[config.mk]
export PLATFORM = asap7
export DESIGN_NAME = sync_fifo_param_flat
export DESIGN_NICKNAME = d
export VERILOG_FILES = /design/src/rtl/sync_fifo_param_if.sv /design/src/rtl/sync_fifo_param.sv /design/src/flat_wrapper.sv
export SDC_FILE = /design/constraint.sdc
export NUM_CORES = 1
export LEC_CHECK = 0
export ABC_CLOCK_PERIOD_IN_PS = 380
export BUFFER_PORTS_ARGS = -buffer_cell BUFx2_ASAP7_75t_R
export CAP_MARGIN = 20
export CORE_ASPECT_RATIO = 0.6
export CORE_MARGIN = 1
export CORE_UTILIZATION = 50
export CORNER = BC
export CTS_BUF_LIST = BUFx16f_ASAP7_75t_R
export DETAILED_ROUTE_END_ITERATION = 7
export GPL_TIMING_DRIVEN = 0
export PLACE_DENSITY = 0.72
export SKIP_LAST_GASP = 1
export SLEW_MARGIN = 10
export SYNTH_ARGS = -nofsm -noshare
export SYNTH_HDL_FRONTEND = slang
export SYNTH_SLANG_ARGS = --single-unit
[constraint.sdc]
# times in ps, capacitances in fF
create_clock -name clk -period 380 [get_ports clk]
set_input_delay 57 -clock clk [delete_from_list [all_inputs] [get_ports clk]]
set_output_delay 57 -clock clk [all_outputs]
set_load 5 [all_outputs]
[src/rtl/sync_fifo_param_if.sv]
// rtl/sync_fifo_param_if.sv - handshake/status bundle for sync_fifo_param
// Purpose: groups the FIFO write/read handshake, data and status signals.
// Signals:
//   din, wr_en, rd_en               producer/consumer requests (master drives)
//   dout                            read data (FIFO drives)
//   full, empty                     occupancy limits
//   almost_full, almost_empty       programmable threshold flags
//   data_count                      words written and not yet read
//   overflow, underflow             1-cycle pulses for rejected requests
// Modports: master = FIFO user, slave = FIFO.
interface sync_fifo_param_if #(
  parameter int DATA_W = 8,
  parameter int DEPTH  = 16
);
  logic [DATA_W-1:0]        din;
  logic                     wr_en;
  logic                     rd_en;
  logic [DATA_W-1:0]        dout;
  logic                     full;
  logic                     empty;
  logic                     almost_full;
  logic                     almost_empty;
  logic [$clog2(DEPTH):0]   data_count;
  logic                     overflow;
  logic                     underflow;

  modport master (
    output din, wr_en, rd_en,
    input  dout, full, empty, almost_full, almost_empty, data_count, overflow, underflow
  );

  modport slave (
    input  din, wr_en, rd_en,
    output dout, full, empty, almost_full, almost_empty, data_count, overflow, underflow
  );
endinterface

[src/rtl/sync_fifo_param.sv]
// rtl/sync_fifo_param.sv - parametrised single-clock FIFO, standard or FWFT read
// Purpose: single-clock FIFO with registered flags, occupancy count and
//          overflow/underflow pulses. FWFT=0 registers dout one cycle after an
//          accepted read; FWFT=1 presents the head word combinationally.
// Ports:
//   clk   in  single clock, all logic on posedge
//   rst   in  asynchronous active-high reset
//   bus   slave modport of sync_fifo_param_if (din/wr_en/rd_en in,
//         dout/full/empty/almost_full/almost_empty/data_count/overflow/underflow out)
module sync_fifo_param #(
  parameter int DATA_W    = 8,
  parameter int DEPTH     = 16,
  parameter int FWFT      = 0,
  parameter int AFULL_TH  = 14,
  parameter int AEMPTY_TH = 2
) (
  input  logic               clk,
  input  logic               rst,
  sync_fifo_param_if.slave   bus
);
  localparam int AW = $clog2(DEPTH);
  localparam int CW = AW + 1;

  logic [DATA_W-1:0] r_mem [DEPTH];
  logic [AW:0]       r_wr_ptr;
  logic [AW:0]       r_rd_ptr;
  logic [AW:0]       r_count;
  logic              r_full;
  logic              r_empty;
  logic              r_almost_full;
  logic              r_almost_empty;
  logic              r_overflow;
  logic              r_underflow;

  logic              w_wr_ok;
  logic              w_rd_ok;
  logic [AW:0]       w_count_nxt;
  logic [AW-1:0]     w_wr_addr;
  logic [AW-1:0]     w_rd_addr;

  // Acceptance uses the registered flags, so a pop in the same cycle never
  // frees room for a write that arrived while full (and vice versa when empty).
  assign w_wr_ok     = bus.wr_en && !r_full;
  assign w_rd_ok     = bus.rd_en && !r_empty;
  assign w_count_nxt = r_count + CW'(w_wr_ok) - CW'(w_rd_ok);
  assign w_wr_addr   = r_wr_ptr[AW-1:0];
  assign w_rd_addr   = r_rd_ptr[AW-1:0];

  always_ff @(posedge clk or posedge rst) begin
    if (rst) begin
      r_wr_ptr       <= '0;
      r_rd_ptr       <= '0;
      r_count        <= '0;
      r_full         <= 1'b0;
      r_empty        <= 1'b1;
      r_almost_full  <= 1'b0;
      r_almost_empty <= 1'b1;
      r_overflow     <= 1'b0;
      r_underflow    <= 1'b0;
    end else begin
      if (w_wr_ok) r_wr_ptr <= r_wr_ptr + CW'(1);
      if (w_rd_ok) r_rd_ptr <= r_rd_ptr + CW'(1);
      r_count        <= w_count_nxt;
      // Flags follow the next count so they change on the same edge as data_count.
      r_full         <= (w_count_nxt == CW'(DEPTH));
      r_empty        <= (w_count_nxt == '0);
      r_almost_full  <= (w_count_nxt >= CW'(AFULL_TH));
      r_almost_empty <= (w_count_nxt <= CW'(AEMPTY_TH));
      r_overflow     <= bus.wr_en && r_full;
      r_underflow    <= bus.rd_en && r_empty;
    end
  end

  // Storage is deliberately not reset; the pointers make stale words unreachable.
  always_ff @(posedge clk) begin
    if (w_wr_ok) r_mem[w_wr_addr] <= bus.din;
  end

  generate
    if (FWFT == 0) begin : g_std
      logic [DATA_W-1:0] r_dout;
      always_ff @(posedge clk or posedge rst) begin
        if (rst)          r_dout <= '0;
        else if (w_rd_ok) r_dout <= r_mem[w_rd_addr];
      end
      assign bus.dout = r_dout;
    end else begin : g_fwft
      // Head word is visible directly; meaningless while empty.
      assign bus.dout = r_mem[w_rd_addr];
    end
  endgenerate

  assign bus.full         = r_full;
  assign bus.empty        = r_empty;
  assign bus.almost_full  = r_almost_full;
  assign bus.almost_empty = r_almost_empty;
  assign bus.data_count   = r_count;
  assign bus.overflow     = r_overflow;
  assign bus.underflow    = r_underflow;
endmodule
[src/flat_wrapper.sv]
// flat-port wrapper written by rule: the top's interface ports become plain ports
module sync_fifo_param_flat 
#(
  parameter int DATA_W    = 8,
  parameter int DEPTH     = 16,
  parameter int FWFT      = 0,
  parameter int AFULL_TH  = 14,
  parameter int AEMPTY_TH = 2
)
  (clk, rst, bus_din, bus_wr_en, bus_rd_en, bus_dout, bus_full, bus_empty, bus_almost_full, bus_almost_empty, bus_data_count, bus_overflow, bus_underflow);
  sync_fifo_param_if #(.DATA_W(DATA_W), .DEPTH(DEPTH)) bus_i ();
  input  logic clk;
  input  logic rst;
  input wire logic [$bits(bus_i.din)-1:0] bus_din;
  input wire logic [$bits(bus_i.wr_en)-1:0] bus_wr_en;
  input wire logic [$bits(bus_i.rd_en)-1:0] bus_rd_en;
  output wire logic [$bits(bus_i.dout)-1:0] bus_dout;
  output wire logic [$bits(bus_i.full)-1:0] bus_full;
  output wire logic [$bits(bus_i.empty)-1:0] bus_empty;
  output wire logic [$bits(bus_i.almost_full)-1:0] bus_almost_full;
  output wire logic [$bits(bus_i.almost_empty)-1:0] bus_almost_empty;
  output wire logic [$bits(bus_i.data_count)-1:0] bus_data_count;
  output wire logic [$bits(bus_i.overflow)-1:0] bus_overflow;
  output wire logic [$bits(bus_i.underflow)-1:0] bus_underflow;
  assign bus_i.din = bus_din;
  assign bus_i.wr_en = bus_wr_en;
  assign bus_i.rd_en = bus_rd_en;
  assign bus_dout = bus_i.dout;
  assign bus_full = bus_i.full;
  assign bus_empty = bus_i.empty;
  assign bus_almost_full = bus_i.almost_full;
  assign bus_almost_empty = bus_i.almost_empty;
  assign bus_data_count = bus_i.data_count;
  assign bus_overflow = bus_i.overflow;
  assign bus_underflow = bus_i.underflow;
  sync_fifo_param #(.DATA_W(DATA_W), .DEPTH(DEPTH), .FWFT(FWFT), .AFULL_TH(AFULL_TH), .AEMPTY_TH(AEMPTY_TH)) u_core (.clk(clk), .rst(rst), .bus(bus_i));
endmodule
### Word level (Yosys, flattened, before mapping)

Memory sizes are Yosys's and may differ from the RTL's. A register that Yosys moved wholly into a read port is not among the register bits.
Index checks and enable logic that the tools add are counted.

* bits in registers: 21
* latch bits: 0
* RAM bits: 128
* ROM bits: 0
* bits of input ports: 12
* output and inout bits: 19
* logic and storage cells: 26
* memories: 1

* add/subtract/negate cells: 4
* $mul: 0
* div/mod/pow operators: 0
* order comparisons: 2
* equal/unequal tests: 1
* shift operators: 0
* mux-type cells: 2
* bitwise logic cells: 0
* reductions and logical operators: 7

Memories
* u_core.r_mem: words 16, width 8, read ports 1, clocked after memory_dff 1, write ports 1, RTL line sync_fifo_param.sv:24 `logic [DATA_W-1:0] r_mem [DEPTH];`

Operators by type and width (number)
* adder 5 x 1 -> 5 bit (second input constant): 2
* adder 5 x 1 -> 5 bit: 1
* equality test 5 bit (second input constant): 1
* greater-or-equal comparator 5 x 4 -> 1 bit (second input constant): 1
* <= comparator 5 x 2 -> 1 bit (second input constant): 1
* zero test 5 bit: 1
* subtractor 5 x 1 -> 5 bit: 1
* logical AND 1 bit: 4
* zero test 1 bit: 2
* 2-to-1 mux 1 bit: 2

### Depth between registers and ports, before layout

Gate-level depths: netlist of run 1.

* word-level depth: 5
* mapped depth: 9
* depth with buffers taken out: 9

### Worst setup path after synthesis of run 1

No wires, ideal clock.

* path kind: input to register
* start point: input bus_rd_en
* end point: register u_core.r_empty (netlist: u_core.bus.empty)
* library setup time: 14.9 ps
* arrival time: 245.7 ps
* required time: 365.1 ps
* path slack: 119.4 ps
* stages: 9
* path buffers: 1
* cells stage by stage: AND2x2 -> BUFx2 -> NAND2x1 -> FAx1 -> XOR2x2 -> AND3x1 -> OR3x1 -> AND2x2 -> AND3x1

* word-level cells in the longest chain between the ends: 3

RTL lines
* start, declared: RTL line flat_wrapper.sv:16 `input wire logic [$bits(bus_i.rd_en)-1:0] bus_rd_en;`
* logical AND 1 bit: RTL line sync_fifo_param.sv:44 `assign w_rd_ok = bus.rd_en && !r_empty;`
* subtractor 5 x 1 -> 5 bit: RTL line sync_fifo_param.sv:45 `assign w_count_nxt = r_count + CW'(w_wr_ok) - CW'(w_rd_ok);`
* zero test 5 bit: RTL line sync_fifo_param.sv:66 `r_empty <= (w_count_nxt == '0);`
* end signal, assigned: RTL line sync_fifo_param.sv:66
* end, declared: RTL line sync_fifo_param.sv:29 `logic r_empty;`

No other way between the ends.
A chain may end at the register's enable or synchronous reset.

### Final worst setup path of run 1

* start point: register u_core.r_empty (netlist: u_core.bus.empty)
* end point: register u_core.r_empty (netlist: u_core.bus.empty)

* word-level cells in the longest chain between the ends: 4

RTL lines (RTL line)
* zero test 1 bit: sync_fifo_param.sv:44
* logical AND 1 bit: sync_fifo_param.sv:44
* subtractor 5 x 1 -> 5 bit: sync_fifo_param.sv:45
* zero test 5 bit: sync_fifo_param.sv:66

No other way between the ends.

==> metrics.md, run 1 <==
| Metric | Value |
|---|---|
| Status | `complete, no violations` |
| Root Driver | `BUFx16f` |
| Largest family of logic cells by synthesized area | `compound AO/OA/AOI/OAI gates` |
| Clock transition at path regs | `around 9.7 ps` |
| Initial Util | `between 50% and 60%` |
| Compound-Gate Fraction of Synth Area | `24.4%` |
| Largest net degree at the start of global routing | `28` |
| 1st-pass router iterations | `4` |
| Startpoint Class | `register` |
| Reg2reg path depth | `9` |
| Hold Path Origin | `bus_rd_en` |
| Diodes inserted | `0` |
| Arr. time, crit path | `between 300 and 400 ps` |
| Final #Nets | `between 800 and 900` |
| Syn. warnings | `1` |
| Vias in the first global route | `about 6.4k` |
| # setup viols final | `0` |
| TritonCTS clock tree | `done` |
| Worst path depth | `9` |
| Sink Count | `155` |
| RSZ-0062 raised after global routing | `false` |
| Hold depth | `2` |
| Worst R2R Setup Slack | `100 ps` |
| Critical Path Fanout Max | `10` |
| Hold_ws | `between 20 and 30 ps` |
| Die height | `13.2 um` |
| Gpl congestion | `~0.62` |
| Yosys cell types | `32` |
| Filler cells | `971` |
| RR Startpoint | `u_core.bus.empty$_DFF_PP1_` |
| Slew headroom | `roughly two fifths` |
| Setup ws final | `approximately 100 ps` |
| Slew Limit Fails | `0` |
| Count of input and output buffers | `24` |
| Vias per cell | `around 7.8` |
| Hold crit path type | `primary input to register` |
| Required time of the critical path | `414 ps` |
| Fmax | `about 3600 MHz` |
| Worst vdd ir | `approximately 11 mV` |
| Die area | `around 270 um2` |
| Later-pin clock latency in the skew report | `between 50 and 60 ps` |
| Pre-CTS setup slack | `roughly 82 ps` |
| Worst slew pin tran | `186 ps` |
| Final setup TNS | `0 ps` |
| Routed via count | `about 7.1k` |
| Post_cts resized | `0` |
| XOR/XNOR Fraction of Synth Area | `roughly 1.8%` |
| WL final | `2340 um` |
| P&R area growth vs syn | `12.0%` |
| R2R Path End | `u_core.bus.empty$_DFF_PP1_` |
| DR iter-0 viols | `approximately 220` |
| Dpl hpwl | `1730 um` |
| Period minus WS final | `between 200 and 300 ps` |
| Post-route ant nets | `0` |
| Hold Vio Cnt, Final | `0` |
| Adder-Cell Fraction of Synth Area | `less than 1%` |
| Cell Area, Synth | `approximately 100 um2` |
| # DRC | `0` |
| Max incr delay on CP | `slightly above 50 ps` |
| H-tree depth reported by CTS | `4` |
| Die X | `20.6 um` |
| Leakage power | `~72 nW` |
| Share of cells above drive strength 1 | `between 30% and 40%` |
| Core ar. | `around 210 um2` |
| Synth Instances | `approximately 750` |
| Power density over the cells | `approximately 33000 mW/mm2` |
| I/O pins | `31` |
| Multi-input logic area | `roughly 49 um2` |
| Sequential-to-total area share from yosys stat | `a little under half` |
| Mean Syn Cell Area | `0.138 um2` |
| Simple-gate share of the synthesized area | `20.7%` |
| Crit-path slowest cell | `DFFASRHQNx1` |
| Critical Path End Type | `register` |
| Crit-path most repeated cell | `AND2x2` |
| Global Route Usage Sum | `between 10% and 20%` |
| Min-Delay Endpoint | `u_core.bus.underflow$_DFF_PP0_` |
| GRT overflow | `0` |
| Post-route clock period utilization | `73.6%` |
| CP Class | `register to register` |
| Buf/Inv on CP | `1` |
| Clock buffer depth | `2` |
| Post-CTS Setup Bufs | `0` |
| FF+latch count, synth | `about 160` |
| Row Count | `a little over 40` |
| CTS Buf Count | `17` |
| Sequential Area | `between 40 and 50 um2` |
| CP cell instances | `AND2x2, BUFx2, NAND2x1, FAx1, OR4x1, OA21x2, XNOR2x2, AND2x2, AND3x1` |
| Global-route wire length before repair | `about 3500 um` |
| Wire per inst | `2.55 um` |
| Maxcap violations | `0` |
| Final clock skew | `7.32 ps` |
| Hold-fix buffers, CTS | `0` |
| Cell family with most CP delay | `simple AND/OR/NAND/NOR gates` |
logic make-up after synthesis:
| logic type | Yosys count |
|---|---|
| flip-flops | 155 |
| AO/OA/AOI/OAI | 247 |
| buffers and inverters | 95 |
| other | 1 |
| XOR/XNOR | 12 |
| adder cells (fa/ha/maj) | 1 |
| AND/OR/NAND/NOR | 243 |
where the power goes:
part	internal [mW]	switching [mW]	total, mW	leakage [nW]
combinational	0.878	0.760	1.64	43.8
sequential	1.16	0.222	1.39	21.6
clock	0.491	0.280	0.771	7.00
total	2.53	1.26	3.80	72.4
cell usage after synthesis:
cell | number | area [um2]
DFFHQNx1 | 128 | 37.3
AO21x1 | 124 | 10.8
AND2x2 | 79 | 6.91
NAND2x1 | 70 | 6.12
NOR2x1 | 68 | 5.95
OA21x2 | 65 | 6.63
BUFx2 | 39 | 2.84
INVx1 | 30 | 1.31
DFFASRHQNx1 | 27 | 10.2
AOI21x1 | 18 | 2.10
AO221x1 | 16 | 2.33
BUFx3 | 14 | 1.22
XNOR2x2 | 10 | 1.60
AND3x1 | 9 | 0.787
AO222x2 | 8 | 1.40
OAI21x1 | 8 | 0.933
OR3x1 | 7 | 0.612
OA22x2 | 6 | 0.875
BUFx12f | 4 | 1.05
BUFx6f | 4 | 0.583
AND4x2 | 3 | 0.350
AND4x1 | 2 | 0.204
BUFx4f | 2 | 0.233
INVx2 | 2 | 0.117
NAND2x2 | 2 | 0.292
OAI22x1 | 2 | 0.292
XOR2x2 | 2 | 0.321
FAx1 | 1 | 0.204
OR3x2 | 1 | 0.102
OR4x1 | 1 | 0.102
OR5x1 | 1 | 0.117
TIEHIx1 | 1 | 0.0437
flip-flops by register name (all words and copies together), names as in the netlist:
register / cells
u_core.bus.overflow: 1
u_core.r_rd_ptr: 4
u_core.bus.dout: 8
u_core.bus.data_count: 5
u_core.r_mem: 128
u_core.bus.empty: 1
u_core.bus.full: 1
u_core.bus.almost_full: 1
u_core.bus.underflow: 1
u_core.bus.almost_empty: 1
u_core.r_wr_ptr: 4
routing by layer:
| layer | part of all wire (%) | global-route usage [%] | routed length (um) | vias up |
|---|---|---|---|---|
| M7 | 0 | 0 | 0 | - |
| M6 | 0.043 | 0 | 1 | 0 |
| M5 | 1.5 | 2.01 | 35 | 2 |
| M4 | 13 | 3.47 | 304 | 51 |
| M3 | 44 | 19.0 | 1040 | 499 |
| M2 | 41 | 27.4 | 963 | 3961 |
| M1 | - | - | - | 2629 |
layout make-up:
cell class              count  area share, %
multi-input cells         503           42.1
flip-flops and latches    155           40.8
clock buffers              20           5.51
plain buffers              63           5.09
well taps                  82           2.05
repair buffers             24           1.50
inverters                  32           1.23
tie cells                  27           1.01
clock inverters            12          0.663
worst max path at each step:
stage | from | endpoint
final | u_core.bus.empty$_DFF_PP1_ | u_core.bus.empty$_DFF_PP1_
after global placement | bus_rd_en | u_core.bus.empty$_DFF_PP1_
after detailed placement | bus_rd_en | u_core.bus.empty$_DFF_PP1_
after global routing | u_core.bus.empty$_DFF_PP1_ | u_core.bus.empty$_DFF_PP1_
after CTS | u_core.bus.empty$_DFF_PP1_ | u_core.bus.empty$_DFF_PP1_
after floorplan | bus_rd_en | u_core.bus.empty$_DFF_PP1_
metrics by stage:
step	area [um2]	instances	total power, mW	utilization [%]
2_1_floorplan	105	780	2.79	-
3_3_place_gp	109	886	3.00	53.2
3_5_place_dp	109	886	3.02	53.2
4_1_cts	117	918	3.79	56.7
5_1_grt	117	918	3.89	56.7
6_report	117	918	3.80	56.7
placed cells by master, fill, tap and decap left out:
| cell type | n |
|---|---|
| OR5x1 | 1 |
| AND4x1 | 2 |
| BUFx16f | 20 |
| DFFASRHQNx1 | 27 |
| BUFx3 | 14 |
| OAI21x1 | 8 |
| BUFx6f | 4 |
| XNOR2x2 | 10 |
| TIEHIx1 | 27 |
| AND2x2 | 79 |
| INVx2 | 5 |
| INVx4 | 1 |
| BUFx2 | 63 |
| INVx1 | 34 |
| NAND2x1 | 70 |
| OR4x1 | 1 |
| NOR2x1 | 68 |
| NAND2x2 | 2 |
| AO222x2 | 8 |
| DFFHQNx1 | 128 |
| OA22x2 | 6 |
| OR3x2 | 1 |
| AO21x1 | 124 |
| FAx1 | 1 |
| OR3x1 | 7 |
| INVx6 | 1 |
| BUFx4f | 2 |
| AOI21x1 | 18 |
| XOR2x2 | 2 |
| OAI22x1 | 2 |
| BUFx12f | 4 |
| AO221x1 | 16 |
| AND4x2 | 3 |
| OA21x2 | 65 |
| AND3x1 | 9 |
| INVx3 | 3 |
Power figures use the tool's default switching activity.
==> run 2, diff against run 1 <==
--- a/config.mk
+++ b/config.mk
@@ -5,7 +5,7 @@
 export SDC_FILE = /design/constraint.sdc
 export NUM_CORES = 1
 export LEC_CHECK = 0
-export ABC_CLOCK_PERIOD_IN_PS = 380
+export ABC_CLOCK_PERIOD_IN_PS = 230
 export BUFFER_PORTS_ARGS = -buffer_cell BUFx2_ASAP7_75t_R
 export CAP_MARGIN = 20
 export CORE_ASPECT_RATIO = 0.6
@@ -15,7 +15,7 @@
 export CTS_BUF_LIST = BUFx16f_ASAP7_75t_R
 export DETAILED_ROUTE_END_ITERATION = 7
 export GPL_TIMING_DRIVEN = 0
-export PLACE_DENSITY = 0.72
+export PLACE_DENSITY = 0.74
 export SKIP_LAST_GASP = 1
 export SLEW_MARGIN = 10
 export SYNTH_ARGS = -nofsm -noshare
==> constraint.sdc (replaced) <==
# times in ps, capacitances in fF
create_clock -name clk -period 230 [get_ports clk]
set_input_delay 34.5 -clock clk [delete_from_list [all_inputs] [get_ports clk]]
set_output_delay 34.5 -clock clk [all_outputs]
set_load 5 [all_outputs]
==> run 2 against run 1 <==
The flow now finishes with violations (negative setup slack). First-iteration DRC count fell by 29%. Core utilization up 0.064 points. Largest power group unchanged. Clock-buffer cell count is 2 lower.
==> metrics.md, run 2 (synthesized netlist as in run 1, its figures left out) <==
| Metric | Value |
|---|---|
| Combinational share of power | `43.8% (+0.6 points)` |
| Share of cells above drive strength 1 | `35.9% (+0.83 points)` |
| Clk pwr share | `19.3% (-1.0 points)` |
| Arr. time, crit path | `288 ps (-25 ps)` |
| Period minus WS final | `255 ps (-24.7 ps)` |
| H-tree depth reported by CTS | `4 (unchanged)` |
| Largest net degree at the start of global routing | `28 (unchanged)` |
| P&R area growth vs syn | `12.1%` |
| Gpl congestion | `0.611 (-1.9%)` |
| RSZ-0062 raised after global routing | `true` |
| Sequential Area | `47.6 um2 (unchanged)` |
| I/O pins | `31 (unchanged)` |
| Inst Count DP | `886 (unchanged)` |
| TritonCTS clock tree | `done` |
| GRT overflow | `0 (unchanged)` |
| Crit-path slowest cell | `DFFASRHQNx1` |
| Routed via count | `7095 (-0.66%)` |
| Hold depth | `3 (+1)` |
| Global Route Usage Sum | `10.6% (+0.026 points)` |
| Multi-input logic area | `49.4 um2 (+0.59%)` |
| Required time of the critical path | `264 ps (-150 ps)` |
| Vias in the first global route | `6344 (-0.81%)` |
| Reg2reg path depth | `9 (unchanged)` |
| Sink Count | `155 (unchanged)` |
| Power density over the cells | `53500 mW/mm2 (+64%)` |
| Critical Path Fanout Max | `4 (-6)` |
| Sequential group share of total power | `36.8% (+0.3 points)` |
| Sw Ratio | `33.6% (+0.38 points)` |
| Startpoint Class | `register` |
| Final #Nets | `839 (+0.36%)` |
| Final setup TNS | `-87.4 ps (-87.4 ps)` |
| Finished Core Util | `56.7% (+0.064 points)` |
| Hold Vio Cnt, Final | `0 (unchanged)` |
| Count of input and output buffers | `24 (unchanged)` |
| Hold-fix buffers, CTS | `0 (unchanged)` |
| CTS Buf Count | `17 (unchanged)` |
| Fmax | `3920 MHz (+9.7%)` |
| Initial Util | `50.6% (unchanged)` |
| Leakage power | `72.5 nW (+0.22%)` |
| Worst R2R Setup Slack | `-25 ps (-125 ps)` |
| CP cell instances | `AND2x2, XNOR2x2, AND3x4, FAx1, XOR2x2, AND3x1, OR3x1, AND2x4, AND3x1` |
| Finished Layout Cells | `921 (+0.33%)` |
| Final clock skew | `8.82 ps (+1.50 ps)` |
| # DRC | `0 (unchanged)` |
| 1st-pass router iterations | `4 (unchanged)` |
| Post-route ant nets | `0 (unchanged)` |
| Slew headroom | `43.2% (+1.4 points)` |
| Worst vdd ir | `18.8 mV (+68%)` |
| Setup ws final | `-24.8 ps (-125 ps)` |
| Hold Path Origin | `bus_din[1]` |
| Die height | `13.2 um (unchanged)` |
| WL final | `2350 um (+0.43%)` |
| Most frequent cells in the layout | `128 x DFFHQNx1, 124 x AO21x1, 78 x AND2x2, 68 x NOR2x1, 68 x NAND2x1` |
| Violated checks | `negative setup slack` |
| Most flop-heavy register | `u_core.r_mem` |
| CP Class | `register to register` |
| Maxcap violations | `0 (unchanged)` |
| Clock transition at path regs | `10 ps (about the same)` |
| Status | `finished with violations` |
| Wire per inst | `2.55 um (+0.10%)` |
| Root Driver | `BUFx16f` |
| Worst slew pin tran | `182 ps (-4.40 ps)` |
| Diodes inserted | `0 (unchanged)` |
| Post-route clock period utilization | `111% (+37 points)` |
| Core ar. | `206 um2 (unchanged)` |
| R2R Path End | `u_core.bus.empty$_DFF_PP1_` |
| RR Startpoint | `u_core.bus.empty$_DFF_PP1_` |
| Die X | `20.6 um (unchanged)` |
| Min-Delay Endpoint | `u_core.r_mem[9][1]$_DFFE_PP_` |
| Global-route wire length before repair | `3500 um (-1.1%)` |
| Pint | `4.14 mW (+63%)` |
| Number of flip-flops in the largest register | `128 (unchanged)` |
| Crit-path most repeated cell | `AND3x1` |
| Die area | `272 um2 (unchanged)` |
| Max incr delay on CP | `43 ps (-8 ps)` |
| Later-pin clock latency in the skew report | `51 ps (about the same)` |
| Clock buffer depth | `2 (unchanged)` |
| # setup viols final | `5 (+5)` |
| DR iter-0 viols | `154 (-29%)` |
| Slew Limit Fails | `0 (unchanged)` |
| Row Count | `41 (unchanged)` |
| Commonest non-fill, non-tap cell in the layout | `DFFHQNx1` |
| Vias per cell | `7.70 (-0.98%)` |
| CP startpoint | `u_core.bus.empty$_DFF_PP1_` |
| Hold crit path type | `primary input to register` |
| Dpl hpwl | `1710 um (-1.5%)` |
| Filler cells | `982 (+1.1%)` |
| Critical Path End Type | `register` |
| Net Sw Power | `2.10 mW (+66%)` |
[run 2: cell type report]
type / count / share of cell area (%)
Buffer: 63 / 5.10
Clock buffer: 18 / 4.95
Clock inverter: 14 / 0.837
Inverter: 32 / 1.22
Multi-Input combinational cell: 503 / 42.3
Sequential cell: 155 / 40.8
Tap cell: 82 / 2.05
Tie cell: 27 / 1.01
Timing Repair Buffer: 27 / 1.72
[run 2: worst max path at each step]
stage / end / cells after the start
after floorplan: u_core.bus.empty$_DFF_PP1_ / 9
after global placement: u_core.bus.empty$_DFF_PP1_ / 9
after detailed placement: u_core.bus.empty$_DFF_PP1_ / 9
after CTS: u_core.bus.empty$_DFF_PP1_ / 10
after global routing: u_core.bus.empty$_DFF_PP1_ / 10
final: u_core.bus.empty$_DFF_PP1_ / 9
[run 2: power by group through the flow]
stage	combinational [mW]	clock (mW)	sequential, mW
floorplan	2.34	0	2.28
global placement	2.64	0	2.31
detailed placement	2.67	0	2.32
CTS	2.71	1.21	2.30
global route	2.83	1.24	2.32
finish	2.73	1.21	2.30
[run 2: worst max-delay path: cells and delay by family (launching register included)]
| family | cells | cell delay, ps |
|---|---|---|
| xor+xnor | 2 | 61 |
| fa+ha+maj | 1 | 29 |
| flops | 1 | 43 |
| simple gates | 6 | 107 |
[run 2: per-stage QoR]
step | setup slack, ps | total power [mW] | area, um2 | hold WS, ps
floorplan | -24.4 | 4.61 | 105 | 34.4
detailed placement | -42.1 | 5.00 | 109 | 35.6
CTS | -26.9 | 6.22 | 117 | 4.06
finish | -24.8 | 6.24 | 117 | 7.01
global placement | -39.5 | 4.95 | 109 | 35.2
global route | -30.8 | 6.40 | 117 | 5.42
[run 2: what timing repair did]
| item | in CTS | in global routing |
|---|---|---|
| hold endpoints to repair | 0 | 0 |
| cloned | 0 | 0 |
| setup buffers | 3 | 0 |
| setup endpoints to repair | 7 | 6 |
| pin swaps | 3 | 2 |
| resized for setup | 2 | 2 |
[run 2: per-layer routing]
metal | part of all wire (%) | wire (um) | track usage [%] | up-vias
M7 | 0 | 0 | 0 | -
M6 | 0 | 0 | 0 | 0
M5 | 1.5 | 36 | 2.13 | 0
M4 | 13 | 316 | 3.30 | 47
M3 | 45 | 1060 | 19.0 | 517
M2 | 40 | 940 | 27.7 | 3896
M1 | - | - | - | 2635
==> run 3, diff against run 2 <==
--- a/config.mk
+++ b/config.mk
@@ -7,7 +7,6 @@
 export LEC_CHECK = 0
 export ABC_CLOCK_PERIOD_IN_PS = 230
 export BUFFER_PORTS_ARGS = -buffer_cell BUFx2_ASAP7_75t_R
-export CAP_MARGIN = 20
 export CORE_ASPECT_RATIO = 0.6
 export CORE_MARGIN = 1
 export CORE_UTILIZATION = 50
==> constraint.sdc (replaced) <==
# times in ps, capacitances in fF
create_clock -name clk -period 230 [get_ports clk]
set_input_delay 11.5 -clock clk [delete_from_list [all_inputs] [get_ports clk]]
set_output_delay 11.5 -clock clk [all_outputs]
set_load 5 [all_outputs]
==> run 3 against run 2 <==
The run still ends with negative setup slack unresolved. First-iteration DRC count grew 2.6%. Critical path depth is the same. Clock power is essentially flat. Sequential share of layout area shrank 0.58 points. Non-clock buffer count grew 23. Critical endpoint unchanged. Largest cell class unchanged.
==> metrics.md, run 3 (synthesized netlist as in run 1, its figures left out) <==
| Metric | Value |
|---|---|
| Hold Vio Cnt, Final | `0 (unchanged)` |
| Most frequent cells in the layout | `128 x DFFHQNx1, 124 x AO21x1, 85 x BUFx2, 78 x AND2x2` |
| Pre-CTS setup slack | `-42.1 ps (unchanged)` |
| Die area | `272 um2 (unchanged)` |
| Critical Path End Type | `register` |
| CP Class | `register to register` |
| Leakage power | `73.6 nW (+1.4%)` |
| Post-route clock period utilization | `111% (about the same)` |
| RSZ-0062 raised after global routing | `true` |
| I/O pins | `31 (unchanged)` |
| Multi-input logic area | `49.4 um2 (unchanged)` |
| Root Driver | `BUFx16f` |
| Clock buffer depth | `2 (unchanged)` |
| H-tree depth reported by CTS | `4 (unchanged)` |
| GRT overflow | `0 (unchanged)` |
| Critical Path Fanout Max | `4 (unchanged)` |
| Diodes inserted | `0 (unchanged)` |
| CP startpoint | `u_core.bus.empty$_DFF_PP1_` |
| Count of input and output buffers | `24 (unchanged)` |
| Slew Limit Fails | `0 (unchanged)` |
| Worst vdd ir | `18.8 mV (+0.36%)` |
| DR iter-0 viols | `158 (+2.6%)` |
| # setup viols final | `5 (unchanged)` |
| Die height | `13.2 um (unchanged)` |
| Fmax | `3920 MHz (about the same)` |
| Sink Count | `155 (unchanged)` |
| DR WL M3 | `1070 um (+0.95%)` |
| M4 WL | `319 um (+0.95%)` |
| Largest net degree at the start of global routing | `28 (unchanged)` |
| Initial Util | `50.6% (unchanged)` |
| Clock transition at path regs | `10 ps (about the same)` |
| Row Count | `41 (unchanged)` |
| CTS Buf Count | `17 (unchanged)` |
| Arr. time, crit path | `289 ps (about the same)` |
| Final #Nets | `862 (+2.7%)` |
| Maxcap violations | `0 (unchanged)` |
| Final clock skew | `7.10 ps (-1.72 ps)` |
| Violated checks | `negative setup slack` |
| Power density over the cells | `52800 mW/mm2 (-1.2%)` |
| Gpl congestion | `0.611 (unchanged)` |
| Global Route Usage Sum | `10.8% (+0.17 points)` |
| Hold Path Origin | `bus_din[6]` |
| Setup ws final | `-24.8 ps (+0.0283 ps)` |
| Later-pin clock latency in the skew report | `50 ps (about the same)` |
| Slew headroom | `44.0% (+0.81 points)` |
| Routed via count | `7141 (+0.65%)` |
| Status | `finished with violations` |
| Wire per inst | `2.53 um (-1.0%)` |
| M2 wire length | `961 um (+2.2%)` |
| TritonCTS clock tree | `done` |
| Dpl hpwl | `1710 um (unchanged)` |
| P&R area growth vs syn | `13.7%` |
| Worst slew pin tran | `179 ps (-2.60 ps)` |
| RR Startpoint | `u_core.bus.empty$_DFF_PP1_` |
| Number of flip-flops in the largest register | `128 (unchanged)` |
| Worst R2R Setup Slack | `-25 ps (about the same)` |
| WL final | `2390 um (+1.4%)` |
| Share of cells above drive strength 1 | `37.6% (+1.7 points)` |
| # DRC | `0 (unchanged)` |
| Period minus WS final | `255 ps (-0.0283 ps)` |
| 1st-pass router iterations | `3 (-1)` |
| Core ar. | `206 um2 (unchanged)` |
| Required time of the critical path | `264 ps (about the same)` |
| Filler cells | `970 (-1.2%)` |
| Vias per cell | `7.56 (-1.8%)` |
| Startpoint Class | `register` |
| Hold crit path type | `primary input to register` |
| Most flop-heavy register | `u_core.r_mem` |
| Global-route wire length before repair | `3560 um (+1.8%)` |
| Vias in the first global route | `6415 (+1.1%)` |
| Die X | `20.6 um (unchanged)` |
| Sequential Area | `47.6 um2 (unchanged)` |
| Post-route ant nets | `0 (unchanged)` |
| Design Power | `6.25 mW (+0.20%)` |
| Commonest non-fill, non-tap cell in the layout | `DFFHQNx1` |
-- run 3: changes by cell type in the layout (fill, tap and decap cells not counted) --
cell / change
BUFx2: +23
-- run 3: repair_timing --
action                                  in CTS  in global routing
hold buffers                                23                  0
endpoints found under the setup margin       7                  6
resized for setup                            2                  2
cloned                                       0                  0
pin swaps                                    3                  2
setup buffers                                3                  0
endpoints found under the hold margin       51                  0
-- run 3: routing by layer --
layer / global-route usage (%) / part of all wire (%) / vias to the layer above
M7: 0 / 0 / -
M5: 2.10 / 1.5 / 0
M1: - / - / 2681
M3: 19.3 / 45 / 504
M2: 28.2 / 40 / 3913
M6: 0 / 0 / 0
M4: 3.27 / 13 / 43
-- run 3: worst max-delay path, cell delays in order, from the launching register on --
cell         delay, ps
DFFASRHQNx1         43
AND2x2              18
XNOR2x2             26
AND3x4              21
FAx1                29
XOR2x2              34
AND3x1              18
OR3x1               17
AND2x4              16
AND3x1              17
-- run 3: final timing paths --
path	to	cells after the start
setup / recovery	u_core.bus.empty$_DFF_PP1_	9
hold / removal	u_core.r_mem[8][6]$_DFFE_PP_	3
setup reg to reg	u_core.bus.empty$_DFF_PP1_	9
hold reg to reg	u_core.r_mem[9][5]$_DFFE_PP_	1
max in group asynchronous	u_core.bus.empty$_DFF_PP1_	2
min in group asynchronous	u_core.bus.dout[6]$_DFFE_PP0P_	2
-- run 3: through the flow --
stage          cell area (um2)  setup TNS [ps]  utilization, %  hold WS [ps]  instances
2_1_floorplan              105           -72.0               -          13.0        780
3_3_place_gp               109            -146            53.2          32.5        886
3_5_place_dp               109            -160            53.2          32.7        886
4_1_cts                    118           -92.9            57.5        0.0791        944
5_1_grt                    118            -121            57.5         0.338        944
6_report                   118           -87.9            57.5         0.525        944
-- run 3: cell type report --
type / count / area share [%]
plain buffers: 63 / 5.03
clock buffers: 18 / 4.88
clock inverters: 14 / 0.826
inverters: 32 / 1.21
multi-input cells: 503 / 41.7
flip-flops and latches: 155 / 40.2
well taps: 82 / 2.02
tie cells: 27 / 0.998
repair buffers: 50 / 3.12
-- run 3: power breakdown --
group | internal (mW) | switching, mW
sequential | 1.92 | 0.374
combinational | 1.48 | 1.26
clock | 0.740 | 0.466
